### config.mk
export PLATFORM = asap7
export DESIGN_NAME = ifu_mem_arbiter
export DESIGN_NICKNAME = d
export VERILOG_FILES = /design/src/rtl/ifu_mem_arbiter.sv
export SDC_FILE = /design/constraint.sdc
export NUM_CORES = 1
export LEC_CHECK = 0
export BUFFER_PORTS_ARGS = -buffer_cell BUFx4_ASAP7_75t_R
export CAP_MARGIN = 40
export CORE_MARGIN = 0.75
export CORE_UTILIZATION = 30
export CORNER = TC
export DETAILED_ROUTE_END_ITERATION = 7
export PLACE_DENSITY = 0.56
export SLEW_MARGIN = 10
export SYNTH_ARGS = -nofsm -noshare
export SYNTH_HDL_FRONTEND = slang
export SYNTH_SLANG_ARGS = --single-unit
### constraint.sdc
# times in ps, capacitances in fF
create_clock -name clk -period 563 [get_ports clk]
set_input_delay 28.15 -clock clk [delete_from_list [all_inputs] [get_ports clk]]
set_output_delay 28.15 -clock clk [all_outputs]
set_load 2 [all_outputs]
### src/rtl/ifu_mem_arbiter.sv
// Shares a single memory port between instruction fetch (IF, read-only) and load/store (LS).
// Define IFU_ARB_PERF_EN to add grant and IF-stall performance counters.
module ifu_mem_arbiter #(
    parameter int DATA_WIDTH    = 32,
    parameter int WMASK_W       = 4,
    parameter int MAX_LS_STREAK = 4
) (
    input  logic                  clk,
    input  logic                  rst,
    input  logic                  if_req_valid,
    output logic                  if_req_ready,
    input  logic [DATA_WIDTH-1:0] if_req_addr,
    input  logic                  if_flush,
    output logic                  if_rsp_valid,
    output logic [DATA_WIDTH-1:0] if_rsp_data,
    input  logic                  ls_req_valid,
    output logic                  ls_req_ready,
    input  logic [DATA_WIDTH-1:0] ls_req_addr,
    input  logic                  ls_req_wen,
    input  logic [DATA_WIDTH-1:0] ls_req_wdata,
    input  logic [WMASK_W-1:0]    ls_req_wmask,
    output logic                  ls_rsp_valid,
    output logic [DATA_WIDTH-1:0] ls_rsp_data,
    output logic                  mem_req_valid,
    input  logic                  mem_req_ready,
    output logic [DATA_WIDTH-1:0] mem_req_addr,
    output logic                  mem_req_wen,
    output logic [DATA_WIDTH-1:0] mem_req_wdata,
    output logic [WMASK_W-1:0]    mem_req_wmask,
    input  logic                  mem_rsp_valid,
    input  logic [DATA_WIDTH-1:0] mem_rsp_data
`ifdef IFU_ARB_PERF_EN
    ,
    output logic [31:0]           perf_if_grants,
    output logic [31:0]           perf_ls_grants,
    output logic [31:0]           perf_if_stall
`endif
);

    typedef enum logic [1:0] {
        IDLE = 2'd0,
        REQ  = 2'd1,
        WAIT = 2'd2
    } state_t;

    localparam logic [3:0] STREAK_MAX = 4'(MAX_LS_STREAK);

    state_t                state_reg, state_next;
    logic                  owner_ls_reg;
    logic                  drop_reg;
    logic [3:0]            streak_reg;
    logic                  mem_req_valid_reg;
    logic [DATA_WIDTH-1:0] mem_req_addr_reg;
    logic                  mem_req_wen_reg;
    logic [DATA_WIDTH-1:0] mem_req_wdata_reg;
    logic [WMASK_W-1:0]    mem_req_wmask_reg;
    logic                  if_rsp_valid_reg;
    logic [DATA_WIDTH-1:0] if_rsp_data_reg;
    logic                  ls_rsp_valid_reg;
    logic [DATA_WIDTH-1:0] ls_rsp_data_reg;

    logic if_eff;
    logic grant_ls;
    logic grant_if;
    logic hs_if;
    logic hs_ls;
    logic rsp_done;

    // A flushed fetch never competes; LS yields only once its streak limit is reached.
    assign if_eff   = if_req_valid & ~if_flush;
    assign grant_ls = ls_req_valid & (~if_eff | (streak_reg < STREAK_MAX));
    assign grant_if = if_eff & ~grant_ls;
    assign hs_if    = if_req_ready;
    assign hs_ls    = ls_req_ready;
    assign rsp_done = (state_reg == WAIT) & mem_rsp_valid;

    always_ff @(posedge clk) begin
        if (!rst) begin
            state_reg <= IDLE;
        end else begin
            state_reg <= state_next;
        end
    end

    always_comb begin
        state_next   = state_reg;
        if_req_ready = 1'b0;
        ls_req_ready = 1'b0;
        case (state_reg)
            IDLE: begin
                if_req_ready = rst & grant_if;
                ls_req_ready = rst & grant_ls;
                if (grant_if | grant_ls) begin
                    state_next = REQ;
                end
            end
            REQ: begin
                if (mem_req_ready) begin
                    state_next = WAIT;
                end
            end
            WAIT: begin
                if (mem_rsp_valid) begin
                    state_next = IDLE;
                end
            end
            default: state_next = IDLE;
        endcase
    end

    always_ff @(posedge clk) begin
        if (!rst) begin
            owner_ls_reg      <= 1'b0;
            drop_reg          <= 1'b0;
            mem_req_valid_reg <= 1'b0;
            mem_req_addr_reg  <= '0;
            mem_req_wen_reg   <= 1'b0;
            mem_req_wdata_reg <= '0;
            mem_req_wmask_reg <= '0;
            if_rsp_valid_reg  <= 1'b0;
            if_rsp_data_reg   <= '0;
            ls_rsp_valid_reg  <= 1'b0;
            ls_rsp_data_reg   <= '0;
        end else begin
            if_rsp_valid_reg <= 1'b0;
            ls_rsp_valid_reg <= 1'b0;
            if (hs_if | hs_ls) begin
                owner_ls_reg      <= hs_ls;
                drop_reg          <= 1'b0;
                mem_req_valid_reg <= 1'b1;
                mem_req_addr_reg  <= hs_ls ? ls_req_addr : if_req_addr;
                mem_req_wen_reg   <= hs_ls & ls_req_wen;
                mem_req_wdata_reg <= hs_ls ? ls_req_wdata : '0;
                mem_req_wmask_reg <= hs_ls ? ls_req_wmask : '0;
            end
            if ((state_reg == REQ) && mem_req_ready) begin
                mem_req_valid_reg <= 1'b0;
            end
            if ((state_reg != IDLE) && !owner_ls_reg && if_flush) begin
                drop_reg <= 1'b1;
            end
            // A flush arriving together with the response still kills the fetch result.
            if (rsp_done) begin
                drop_reg <= 1'b0;
                if (owner_ls_reg) begin
                    ls_rsp_valid_reg <= 1'b1;
                    ls_rsp_data_reg  <= mem_rsp_data;
                end else if (!(drop_reg | if_flush)) begin
                    if_rsp_valid_reg <= 1'b1;
                    if_rsp_data_reg  <= mem_rsp_data;
                end
            end
        end
    end

    always_ff @(posedge clk) begin
        if (!rst) begin
            streak_reg <= '0;
        end else if (hs_ls) begin
            if (!if_eff) begin
                streak_reg <= '0;
            end else if (streak_reg != 4'hF) begin
                streak_reg <= streak_reg + 4'd1;
            end
        end else if (hs_if) begin
            streak_reg <= '0;
        end
    end

    assign mem_req_valid = mem_req_valid_reg;
    assign mem_req_addr  = mem_req_addr_reg;
    assign mem_req_wen   = mem_req_wen_reg;
    assign mem_req_wdata = mem_req_wdata_reg;
    assign mem_req_wmask = mem_req_wmask_reg;
    assign if_rsp_valid  = if_rsp_valid_reg;
    assign if_rsp_data   = if_rsp_data_reg;
    assign ls_rsp_valid  = ls_rsp_valid_reg;
    assign ls_rsp_data   = ls_rsp_data_reg;

`ifdef IFU_ARB_PERF_EN
    logic [31:0] perf_if_grants_reg;
    logic [31:0] perf_ls_grants_reg;
    logic [31:0] perf_if_stall_reg;

    always_ff @(posedge clk) begin
        if (!rst) begin
            perf_if_grants_reg <= '0;
            perf_ls_grants_reg <= '0;
            perf_if_stall_reg  <= '0;
        end else begin
            if (hs_if) begin
                perf_if_grants_reg <= perf_if_grants_reg + 32'd1;
            end
            if (hs_ls) begin
                perf_ls_grants_reg <= perf_ls_grants_reg + 32'd1;
            end
            if (if_req_valid && !if_req_ready) begin
                perf_if_stall_reg <= perf_if_stall_reg + 32'd1;
            end
        end
    end

    assign perf_if_grants = perf_if_grants_reg;
    assign perf_ls_grants = perf_ls_grants_reg;
    assign perf_if_stall  = perf_if_stall_reg;
`endif

endmodule

## After elaboration in Yosys (flattened, before gate mapping)

Index checks and enable logic that the tools add are counted.

- Logic and storage cells: 73
- Flip-flop bits (word level): 144

- Add/sub/neg operators: 1
- Eq/ne operators: 7
- Mux-type cells: 17
- $lt $le $gt $ge: 1
- Bitwise gates (word level): 18
- Reduce and logical (&&, ||, !) cells: 16

Operators with widths:

| cell | count |
|---|---|
| $mux 32 | 2 |
| $mux 4 | 5 |
| $and 1x1->1 | 7 |
| $not 1->1 | 7 |
| $mux 1 | 6 |
| $mux 2 | 3 |
| $ne 2x2->1 const B | 3 |
| $pmux 2 s3 | 1 |
| $reduce_and 2->1 | 3 |
| $reduce_and 3->1 | 2 |
| $reduce_bool 2->1 | 3 |
| $add 4x1->4 const B | 1 |
| $lt 4x3->1 const B | 1 |
| $ne 4x4->1 const B | 1 |
| $or 1x1->1 | 4 |
| $reduce_or 2->1 | 2 |
| $logic_and 1x1->1 | 3 |
| $ne 3x2->1 const B | 1 |
| $reduce_or 3->1 | 1 |
| $eq 2x1->1 const B | 1 |
| $eq 2x2->1 const B | 1 |
| $logic_not 2->1 | 1 |
| $logic_not 1->1 | 1 |

## Logic depth before layout (Yosys ltp)

Gate-level depths: netlist of the first run.

- Depth in word-level cells: 12
- Mapped depth: 8
- Depth with buffers taken out: 6

## Least setup slack after synthesis of the first run

Ideal clock, no wire load.

- Path kind: register to register
- Start: register state_reg[0]
- End: register ls_rsp_data_reg[22], in the netlist ls_rsp_data[22]
- Path slack: 314.9 ps
- Buffers on the path: 2
- Stages on the path, launching flop included: 7
- Required time: 542.9 ps
- Arrival time: 228.0 ps
- Cell sequence: DFFHQNx1 -> INVx1 -> OR4x1 -> BUFx2 -> BUFx3 -> NAND2x1 -> OA211x2

- Cells in the longest elaborated chain, start to end: 3

Ends and longest elaborated chain:

| element | RTL line | source |
|---|---|---|
| start: declaration | 48 | `state_t state_reg, state_next;` |
| start signal: assignment | 81 | `state_reg <= state_next;` |
| $eq 2x2->1 | 75 | `assign rsp_done = (state_reg == WAIT) & mem_rsp_valid;` |
| $and 1x1->1 | 75 |  |
| $reduce_and 2->1 (no source line) | -- |  |
| end signal: assignment | 147 | `ls_rsp_data_reg <= mem_rsp_data;` |
| end: declaration | 60 | `logic [DATA_WIDTH-1:0] ls_rsp_data_reg;` |

No other way between the ends.
A chain may end at the register's enable or synchronous reset.

## Worst setup path in the final report of the first run

- Start: register streak_reg[2]
- End: output ls_req_ready

- Cells in the longest elaborated chain, start to end: 5

Ends and longest elaborated chain:

| element | RTL line | source |
|---|---|---|
| start: declaration | 51 | `logic [3:0] streak_reg;` |
| start signal: assignment | 163 | `streak_reg <= streak_reg + 4'd1;` |
| $lt 4x3->1 | 71 | `assign grant_ls = ls_req_valid & (~if_eff \| (streak_reg < STREAK_MAX));` |
| $or 1x1->1 | 71 |  |
| $and 1x1->1 | 71 |  |
| $and 1x1->1 | 92 | `ls_req_ready = rst & grant_ls;` |
| $mux 1 | 89 | `case (state_reg)` |
| end: declaration | 17 | `output logic ls_req_ready,` |

No other way between the ends.

==> results of run 1 <==
==> routing by layer <==
metal  vias to the layer above  GRT usage (%)  part of all wire (%)
M2                        4153           18.4                    40
M5                           0           2.68                   4.1
M3                         534           16.1                    45
M1                        3275              -                     -
M6                           0              0                     0
M4                         132           4.15                    11
M7                           -              0                     0
==> logic make-up after synthesis <==
group / share of synthesized area (%)
flip-flops: 45.1
AND/OR/NAND/NOR: 8.95
buffers and inverters: 12.2
AO/OA/AOI/OAI: 33.7
==> report_power, final <==
group | switching [mW] | internal (mW)
Clock | 0.131 | 0.215
Sequential | 0.00590 | 0.328
Combinational | 0.0732 | 0.108
Total | 0.211 | 0.651
==> cell usage after synthesis, types with 2 or more instances <==
library cell / count
DFFHQNx1: 143
AND4x1: 2
AND3x1: 8
BUFx2: 48
AOI21x1: 3
OR4x1: 2
NAND2x2: 2
OA221x2: 32
AO21x1: 33
OA21x2: 79
OA211x2: 66
BUFx6f: 7
BUFx3: 2
AO22x1: 32
NAND2x1: 35
AND2x2: 39
INVx1: 149
==> worst max-delay path, cell delays in order (launching register included) <==
cell and delay [ps]:
DFFHQNx1 63, OR3x1 42, NAND2x2 86, INVx2 101
BUFx4 62
==> stage by stage <==
stage               cell area (µm²)  cells  power [mW]  utilization, %  setup WS, ps
finish                          144   1314       0.862            47.7          86.4
global route                    144   1314       0.885            47.7          62.6
CTS                             143   1296       0.865            47.2          80.0
detailed placement              121   1047       0.490            39.9           123
global placement                120   1046       0.490            39.8           125
floorplan                      92.4    690       0.428               -           315
==> layout make-up <==
| class | count | area (µm²) |
|---|---|---|
| repair buffers | 521 | 46.4 |
| clock inverters | 7 | 0.656 |
| inverters | 150 | 6.58 |
| clock buffers | 25 | 5.58 |
| well taps | 128 | 3.73 |
| flip-flops and latches | 143 | 41.7 |
| fillers | 1472 | 158 |
| multi-input cells | 340 | 39.4 |
==> how the worst max path moves through the flow <==
stage                  start         endpoint  cells past startpoint
2_1_floorplan   state_reg[0]  ls_rsp_data[22]                      6
3_3_place_gp             rst     ls_req_ready                      5
3_5_place_dp             rst     ls_req_ready                      5
4_1_cts        streak_reg[2]     ls_req_ready                      4
5_1_grt        streak_reg[2]     ls_req_ready                      4
6_report       streak_reg[2]     ls_req_ready                      4
==> run metrics, run 1 <==
most common cell after layout, fill and taps aside BUFx4; worst r2r path cells 5; Die W 19.1 µm; CTS tree built; die area 363 µm²; Distinct cells, synth 25; fin nets 1,313; max cap viols 0; CTS max path bufs 2; DRT antenna net count 0; setup bufs post-CTS 0; htree depth 4; GPL Wtd Cong 0.552; Synth Cell Area 92.4 µm²; clk_skew 5.43 ps; share of layout cells above drive strength 1 65.3%; CTS clock-pin slew for the worst setup and hold paths 17 ps; post_cts resized 0; Via density 6.16; Post-Synthesis Cells 690; reg-to-reg critical path startpoint streak_reg[2]; Syn Nets 830; final setup fails 0; DR WL M3 1140 µm; Inserted Diodes 0; Power Dens Cells 5980 nW/µm²; Hold Path Depth 5; vias in the first global route 7,955; Min-Delay Path Class primary input to flip-flop; crit end category output pin; drt total wl 2530 µm; sequential fraction of the synthesis area 45.1%; Min Hold Slack 5.69 ps; largest fanout on the critical path 38; Yosys top cell by area DFFHQNx1; #FFs+latches synth 143; final setup TNS 0 ps; M4 WL 279 µm; R2R Setup Slk 181 ps; I/O pins 278; critical path type flip-flop to output pin; synth top area cells DFFHQNx1 (45%), OA21x2 (8.7%), OA211x2 (8.3%); Tmin final 477 ps; first-pass GRT wire length 3930 µm; clk root buf BUFx4; end of the worst hold path state_reg[0]; Clock Latency Late Sink 84 ps; Congestion Overflow GR 0; main flop type after synthesis DFFHQNx1; share of flip-flops with an asynchronous set or reset 0%; initial DRC count 143; largest net degree at the start of global routing 94; CTS Sinks 143; Starting Density 30.6%; CP required 535 ps; Pleak 152 nW; GR Util All Layers 8.43%; Core ar. 302 µm²; RSZ-0062 raised after global routing false; drt wl/cell 1.93 µm; VDD IR max 0.00213 V; cell row count 64; final hold vios 0; final worst-path cycle share 84.7%; Worst Tran Pin Value 237 ps; cts-stage hold buffer count 217; Peak Freq 2100 MHz; min-delay src mem_req_ready; top cell type's share of synthesized area 45.1%; post-DP HPWL 1600 µm; Die Y 19.1 µm; Setup crit start kind flip-flop; relative slew slack 26.0%; P&R area growth vs syn 55.9%; port bufs 277; status complete, no violations; reg2reg end mem_req_wmask[2]; Mapped Avg Cell Area 0.134 µm²; TritonRoute pass-1 iters 3; TritonCTS buffer count 17; DRC Markers 0; WP data arrival 448 ps; Final Slew Violations 0; WL M2 1000 µm; yosys warns 1; most frequent cells in the layout BUFx4 (278), BUFx2 (237), INVx1 (149), DFFHQNx1 (143), OA21x2 (79); via count 8,094
Note: power is estimated with default switching activity, not from simulation.
==> run 2: changes to the inputs <==
Clock period 563 ps to 470 ps, I/O delays scaled along.
==> run 2 against run 1 <==
  * Combinational power grew 20%
  * First-iteration DRC count grew 8.4%
  * Power grew 17%
  * Critical path type unchanged
  * Clock power grew 14%
  * Routed wire length shrank 0.95%
  * Highest routed layer unchanged
==> run metrics, run 2 (synthesized netlist as in run 1, its figures left out) <==
most frequent cells in the layout BUFx4 (278), BUFx2 (237), INVx1 (149), DFFHQNx1 (143), OA21x2 (79); CTS tree built; most common cell after layout, fill and taps aside BUFx4; register share of total power 39.4% (+0.6 points); cell row count 64 (unchanged); Fillers 1,446 (-1.8%); post_cts resized 0 (unchanged); DRT antenna net count 0 (unchanged); Min-Delay Path Class primary input to flip-flop; Min Hold Slack 4.68 ps (-1.01 ps); Pleak 151 nW (about the same); status complete, no violations; Inserted Diodes 0 (unchanged); via count 8,090 (-0.049%); Worst Tran Pin Value 232 ps (-4.84 ps); Power Dens Cells 7000 nW/µm² (+17%); TritonCTS buffer count 17 (unchanged); final setup fails 0 (unchanged); Worst path slowest cell DFFHQNx1; largest net degree at the start of global routing 142 (+51%); CTS clock-pin slew for the worst setup and hold paths 15 ps (about the same); sw frac 25.7% (+1.3 points); drt wl/cell 1.91 µm (-1.0%); GR Util All Layers 8.34% (-0.086 points); Die W 19.1 µm (unchanged); die area 363 µm² (unchanged); power share of the clock group 39.1% (-1.2 points); initial DRC count 155 (+8.4%); first-pass GRT wire length 3900 µm (-0.59%); Clock Latency Late Sink 83 ps (about the same); CTS max path bufs 2 (unchanged); Tmin final 422 ps; I/O pins 278 (unchanged); Int Power 752 µW (+15%); max cap viols 0 (unchanged); htree depth 4 (unchanged); slowest stage delay, CP 69 ps (-33 ps); final worst slack 48.3 ps (-38.1 ps); TritonRoute pass-1 iters 5 (+2); Gate power share 21.5% (+0.5 points); Setup crit start kind flip-flop; Via density 6.15 (-0.13%); critical path type flip-flop to output pin; pre-CTS setup slack 138 ps (+14.9 ps); fin nets 1,314 (+0.076%); total power draw 1.01 mW (+17%); WP data arrival 398 ps (-50 ps); Congestion Overflow GR 0 (unchanged); Starting Density 30.6% (unchanged); port bufs 277 (unchanged); Design Area, Final 145 µm² (+0.40%); largest fanout on the critical path 37 (-2.6%); Die Y 19.1 µm (unchanged); post-DP HPWL 1610 µm (+0.57%); P&R area growth vs syn 56.6%; Final Slew Violations 0 (unchanged); GPL Wtd Cong 0.546 (-1.2%); worst path cell trace AND3x1 > BUFx3 > AND3x2 > NAND2x2 > INVx1 > BUFx4; clk root buf BUFx4; final hold vios 0 (unchanged); share of layout cells above drive strength 1 65.3% (about the same); Core ar. 302 µm² (unchanged); clk_skew 4.36 ps (-1.08 ps); drt total wl 2510 µm (-0.95%); RSZ-0062 raised after global routing false; crit end category output pin; relative slew slack 27.5% (+1.5 points); CP required 447 ps (-88 ps); CTS Sinks 143 (unchanged); VDD IR max 0.00290 V (+36%); Peak Freq 2370 MHz; NetSw 260 µW (+24%); DRC Markers 0 (unchanged); final setup TNS 0 ps (unchanged); final worst-path cycle share 89.7%; vias in the first global route 7,960 (+0.063%); Area after DPL 121 µm² (+0.27%)
-- run 2: changes by cell type in the layout (fill, tap and decap cells not counted) --
cell	previous run	this run
BUFx4f	1	0
BUFx6f	0	2
CKINVDCx6p67	0	2
CKINVDCx5p33	0	1
BUFx3	8	6
BUFx24	4	3
-- run 2: routing by layer --
metal,vias up,wire length [µm],GRT usage [%]
M1,3277,-,-
M2,4173,985,18.0
M3,503,1140,16.0
M4,137,290,4.40
M5,0,97,2.42
M6,0,0,0
M7,-,0,0
-- run 2: what timing repair did --
| action | in CTS | in global routing |
|---|---|---|
| setup buffers | 0 | 0 |
| hold buffers | 217 | 18 |
| endpoints found under the hold margin | 137 | 18 |
-- run 2: final cells by class --
cell class / count / area [µm²] / area share, %
inverters: 150 / 6.58 / 4.54
multi-input cells: 340 / 39.4 / 27.3
flip-flops and latches: 143 / 41.7 / 28.8
clock buffers: 22 / 4.83 / 3.34
clock inverters: 10 / 1.68 / 1.16
repair buffers: 522 / 46.7 / 32.3
well taps: 128 / 3.73 / 2.58
-- run 2: critical path: cells and delay by family, from the launching register on --
kind | cells | cell delay [ps]
buf+inv | 3 | 105
simple gates | 3 | 133
flops | 1 | 69
-- run 2: worst paths after layout --
check	start	end	slack (ps)	depth (start not counted)
max	state_reg[0]	if_req_ready	48	6
max reg2reg	state_reg[0]	mem_req_addr[9]	124	6
min reg2reg	mem_req_valid	mem_req_valid	58	1
min	mem_req_ready	mem_req_valid	5	4
-- run 2: per-stage QoR --
step	cells	util [%]
after global routing	1315	47.9
after floorplan	690	-
after CTS	1297	47.4
after global placement	1046	39.9
final	1315	47.9
after detailed placement	1048	40.0
-- run 2: power by group through the flow --
stage | combinational [mW] | sequential, mW | clock [mW]
floorplan | 0.102 | 0.411 | 0
global placement | 0.176 | 0.412 | 0
detailed placement | 0.177 | 0.412 | 0
CTS | 0.216 | 0.399 | 0.400
global route | 0.228 | 0.399 | 0.412
finish | 0.218 | 0.399 | 0.396
==> run 3: changes to the inputs <==
--- a/config.mk
+++ b/config.mk
@@ -13,2 +13,3 @@
 export DETAILED_ROUTE_END_ITERATION = 7
+export MAX_ROUTING_LAYER = M5
 export PLACE_DENSITY = 0.56
--- a/constraint.sdc
+++ b/constraint.sdc
@@ -4,2 +4,2 @@
 set_output_delay 23.5 -clock clk [all_outputs]
-set_load 2 [all_outputs]
+set_load 0.5 [all_outputs]
==> run 3 against run 2 <==
  * Worst setup slack improved by 57 ps
  * Via count shrank 0.98%
  * Sequential share of layout area shrank 0.19 points
  * Register-to-register slack improved by 32 ps
  * Core utilization rose by 0.32 points
  * Clock-buffer cell count up 1
  * Sequential power is essentially flat
  * First-iteration DRC count grew 6.5%
  * Critical path type unchanged
  * Highest routed layer unchanged
==> run metrics, run 3 (synthesized netlist as in run 1, its figures left out) <==
CTS max path bufs 2 (unchanged); max cap viols 0 (unchanged); largest net degree at the start of global routing 56 (-61%); crit end category output pin; Design Area, Final 146 µm² (+0.68%); Core ar. 302 µm² (unchanged); share of layout cells above drive strength 1 65.6% (+0.29 points); Min-Delay Path Class primary input to flip-flop; Via density 6.05 (-1.7%); worst path cell trace AND3x1 > AND3x2 > NAND2x2 > INVx1 > BUFx4; VDD IR max 0.00242 V (-16%); relative slew slack 27.5% (+0.051 points); clk root buf BUFx4; final hold vios 0 (unchanged); Min Hold Slack 3.10 ps (-1.58 ps); Clock Latency Late Sink 84 ps (about the same); Pleak 153 nW (+0.73%); critical path type flip-flop to output pin; Power Dens Cells 7050 nW/µm² (+0.79%); Fillers 1,518 (+5.0%); RSZ-0062 raised after global routing false; Die Y 19.1 µm (unchanged); final worst-path cycle share 77.6% (-12 points); die area 363 µm² (unchanged); cell row count 64 (unchanged); Worst Tran Pin Value 232 ps (-0.162 ps); post-DP HPWL 1630 µm (+1.5%); Peak Freq 2740 MHz (+16%); most frequent cells in the layout BUFx4 (278), BUFx2 (246), INVx1 (149), DFFHQNx1 (143), OA21x2 (79); drt total wl 2530 µm (+0.76%); TritonRoute pass-1 iters 3 (-2); final setup TNS 0 ps (unchanged); setup bufs post-CTS 0 (unchanged); Inserted Diodes 0 (unchanged); port bufs 277 (unchanged); Die W 19.1 µm (unchanged); post_cts resized 0 (unchanged); Tmin final 365 ps (-56.9 ps); cts-stage hold buffer count 217 (unchanged); htree depth 4 (unchanged); Setup crit start kind flip-flop; GR Util All Layers 10.9% (+2.6 points); drt wl/cell 1.91 µm (about the same); CTS Sinks 143 (unchanged); CTS clock-pin slew for the worst setup and hold paths 17 ps (about the same); most common cell after layout, fill and taps aside BUFx4; final setup fails 0 (unchanged); Congestion Overflow GR 0 (unchanged); Final Slew Violations 0 (unchanged); Area after DPL 121 µm² (unchanged); buffer and inverter count on the worst path 2 (-1); WP data arrival 341 ps (-57 ps); P&R area growth vs syn 57.6%; vias in the first global route 7,933 (-0.34%); via count 8,011 (-0.98%); Starting Density 30.6% (unchanged); fin nets 1,324 (+0.76%); CP required 447 ps (about the same); status complete, no violations; slowest stage delay, CP 70 ps (about the same); area of the multi-input gates 39.4 µm² (unchanged); GPL Wtd Cong 0.567 (+3.9%); DRC Markers 0 (unchanged); FF+latch area 41.7 µm² (unchanged); DRT antenna net count 0 (unchanged); TritonCTS buffer count 17 (unchanged); clk_skew 5.14 ps (+0.786 ps); CTS tree built; largest fanout on the critical path 33 (-11%); initial DRC count 165 (+6.5%); I/O pins 278 (unchanged); Worst path slowest cell DFFHQNx1; CP top delay family simple AND/OR/NAND/NOR gates; first-pass GRT wire length 3920 µm (+0.41%)
[run 3: changes by cell type in the layout (fill, tap and decap cells not counted), moves of 2 or more]
cell / delta
INVx6: +2
BUFx24: +2
INVx5: -2
BUFx2: +9
[run 3: worst paths after layout]
| path | from | end | slack (ps) | cells after the start |
|---|---|---|---|---|
| worst max-delay path | state_reg[0] | if_req_ready | 105 | 5 |
| worst min-delay path | mem_req_ready | mem_req_valid | 3 | 4 |
| worst max register to register | state_reg[0] | ls_rsp_data[20] | 156 | 5 |
| worst min register to register | mem_req_valid | mem_req_valid | 59 | 1 |
[run 3: worst min-delay path, delay by kind of cell]
family / cells / cell delay, ps
compound gates: 1 / 12
buf+inv: 2 / 36
simple gates: 1 / 27
[run 3: per-layer routing]
| layer | GRT usage, % | vias to the layer above | routed length, µm |
|---|---|---|---|
| M7 | - | - | 0 |
| M6 | - | 0 | 0 |
| M5 | 2.85 | 0 | 110 |
| M4 | 3.92 | 124 | 243 |
| M3 | 15.6 | 464 | 1120 |
| M2 | 18.9 | 4126 | 1050 |
| M1 | - | 3297 | - |
[run 3: final cells by class]
class	instances	share of cell area, %
multi-input combinational	340	27.1
timing repair buffer	532	32.6
inverter	150	4.51
sequential	143	28.6
clock buffer	23	3.70
clock inverter	9	0.931
tap	128	2.56
[run 3: metrics by stage]
step | power, mW | std cells | utilization, % | setup WS, ps
floorplan | 0.501 | 690 | - | 222
global placement | 0.575 | 1046 | 39.8 | 142
CTS | 1.03 | 1297 | 47.5 | 102
global route | 1.05 | 1325 | 48.2 | 87.3
finish | 1.03 | 1325 | 48.2 | 105
detailed placement | 0.576 | 1048 | 40.0 | 144
[run 3: where the power goes]
group	internal, mW	switching, mW
Combinational	0.131	0.0762
Sequential	0.393	0.00707
Clock	0.256	0.164
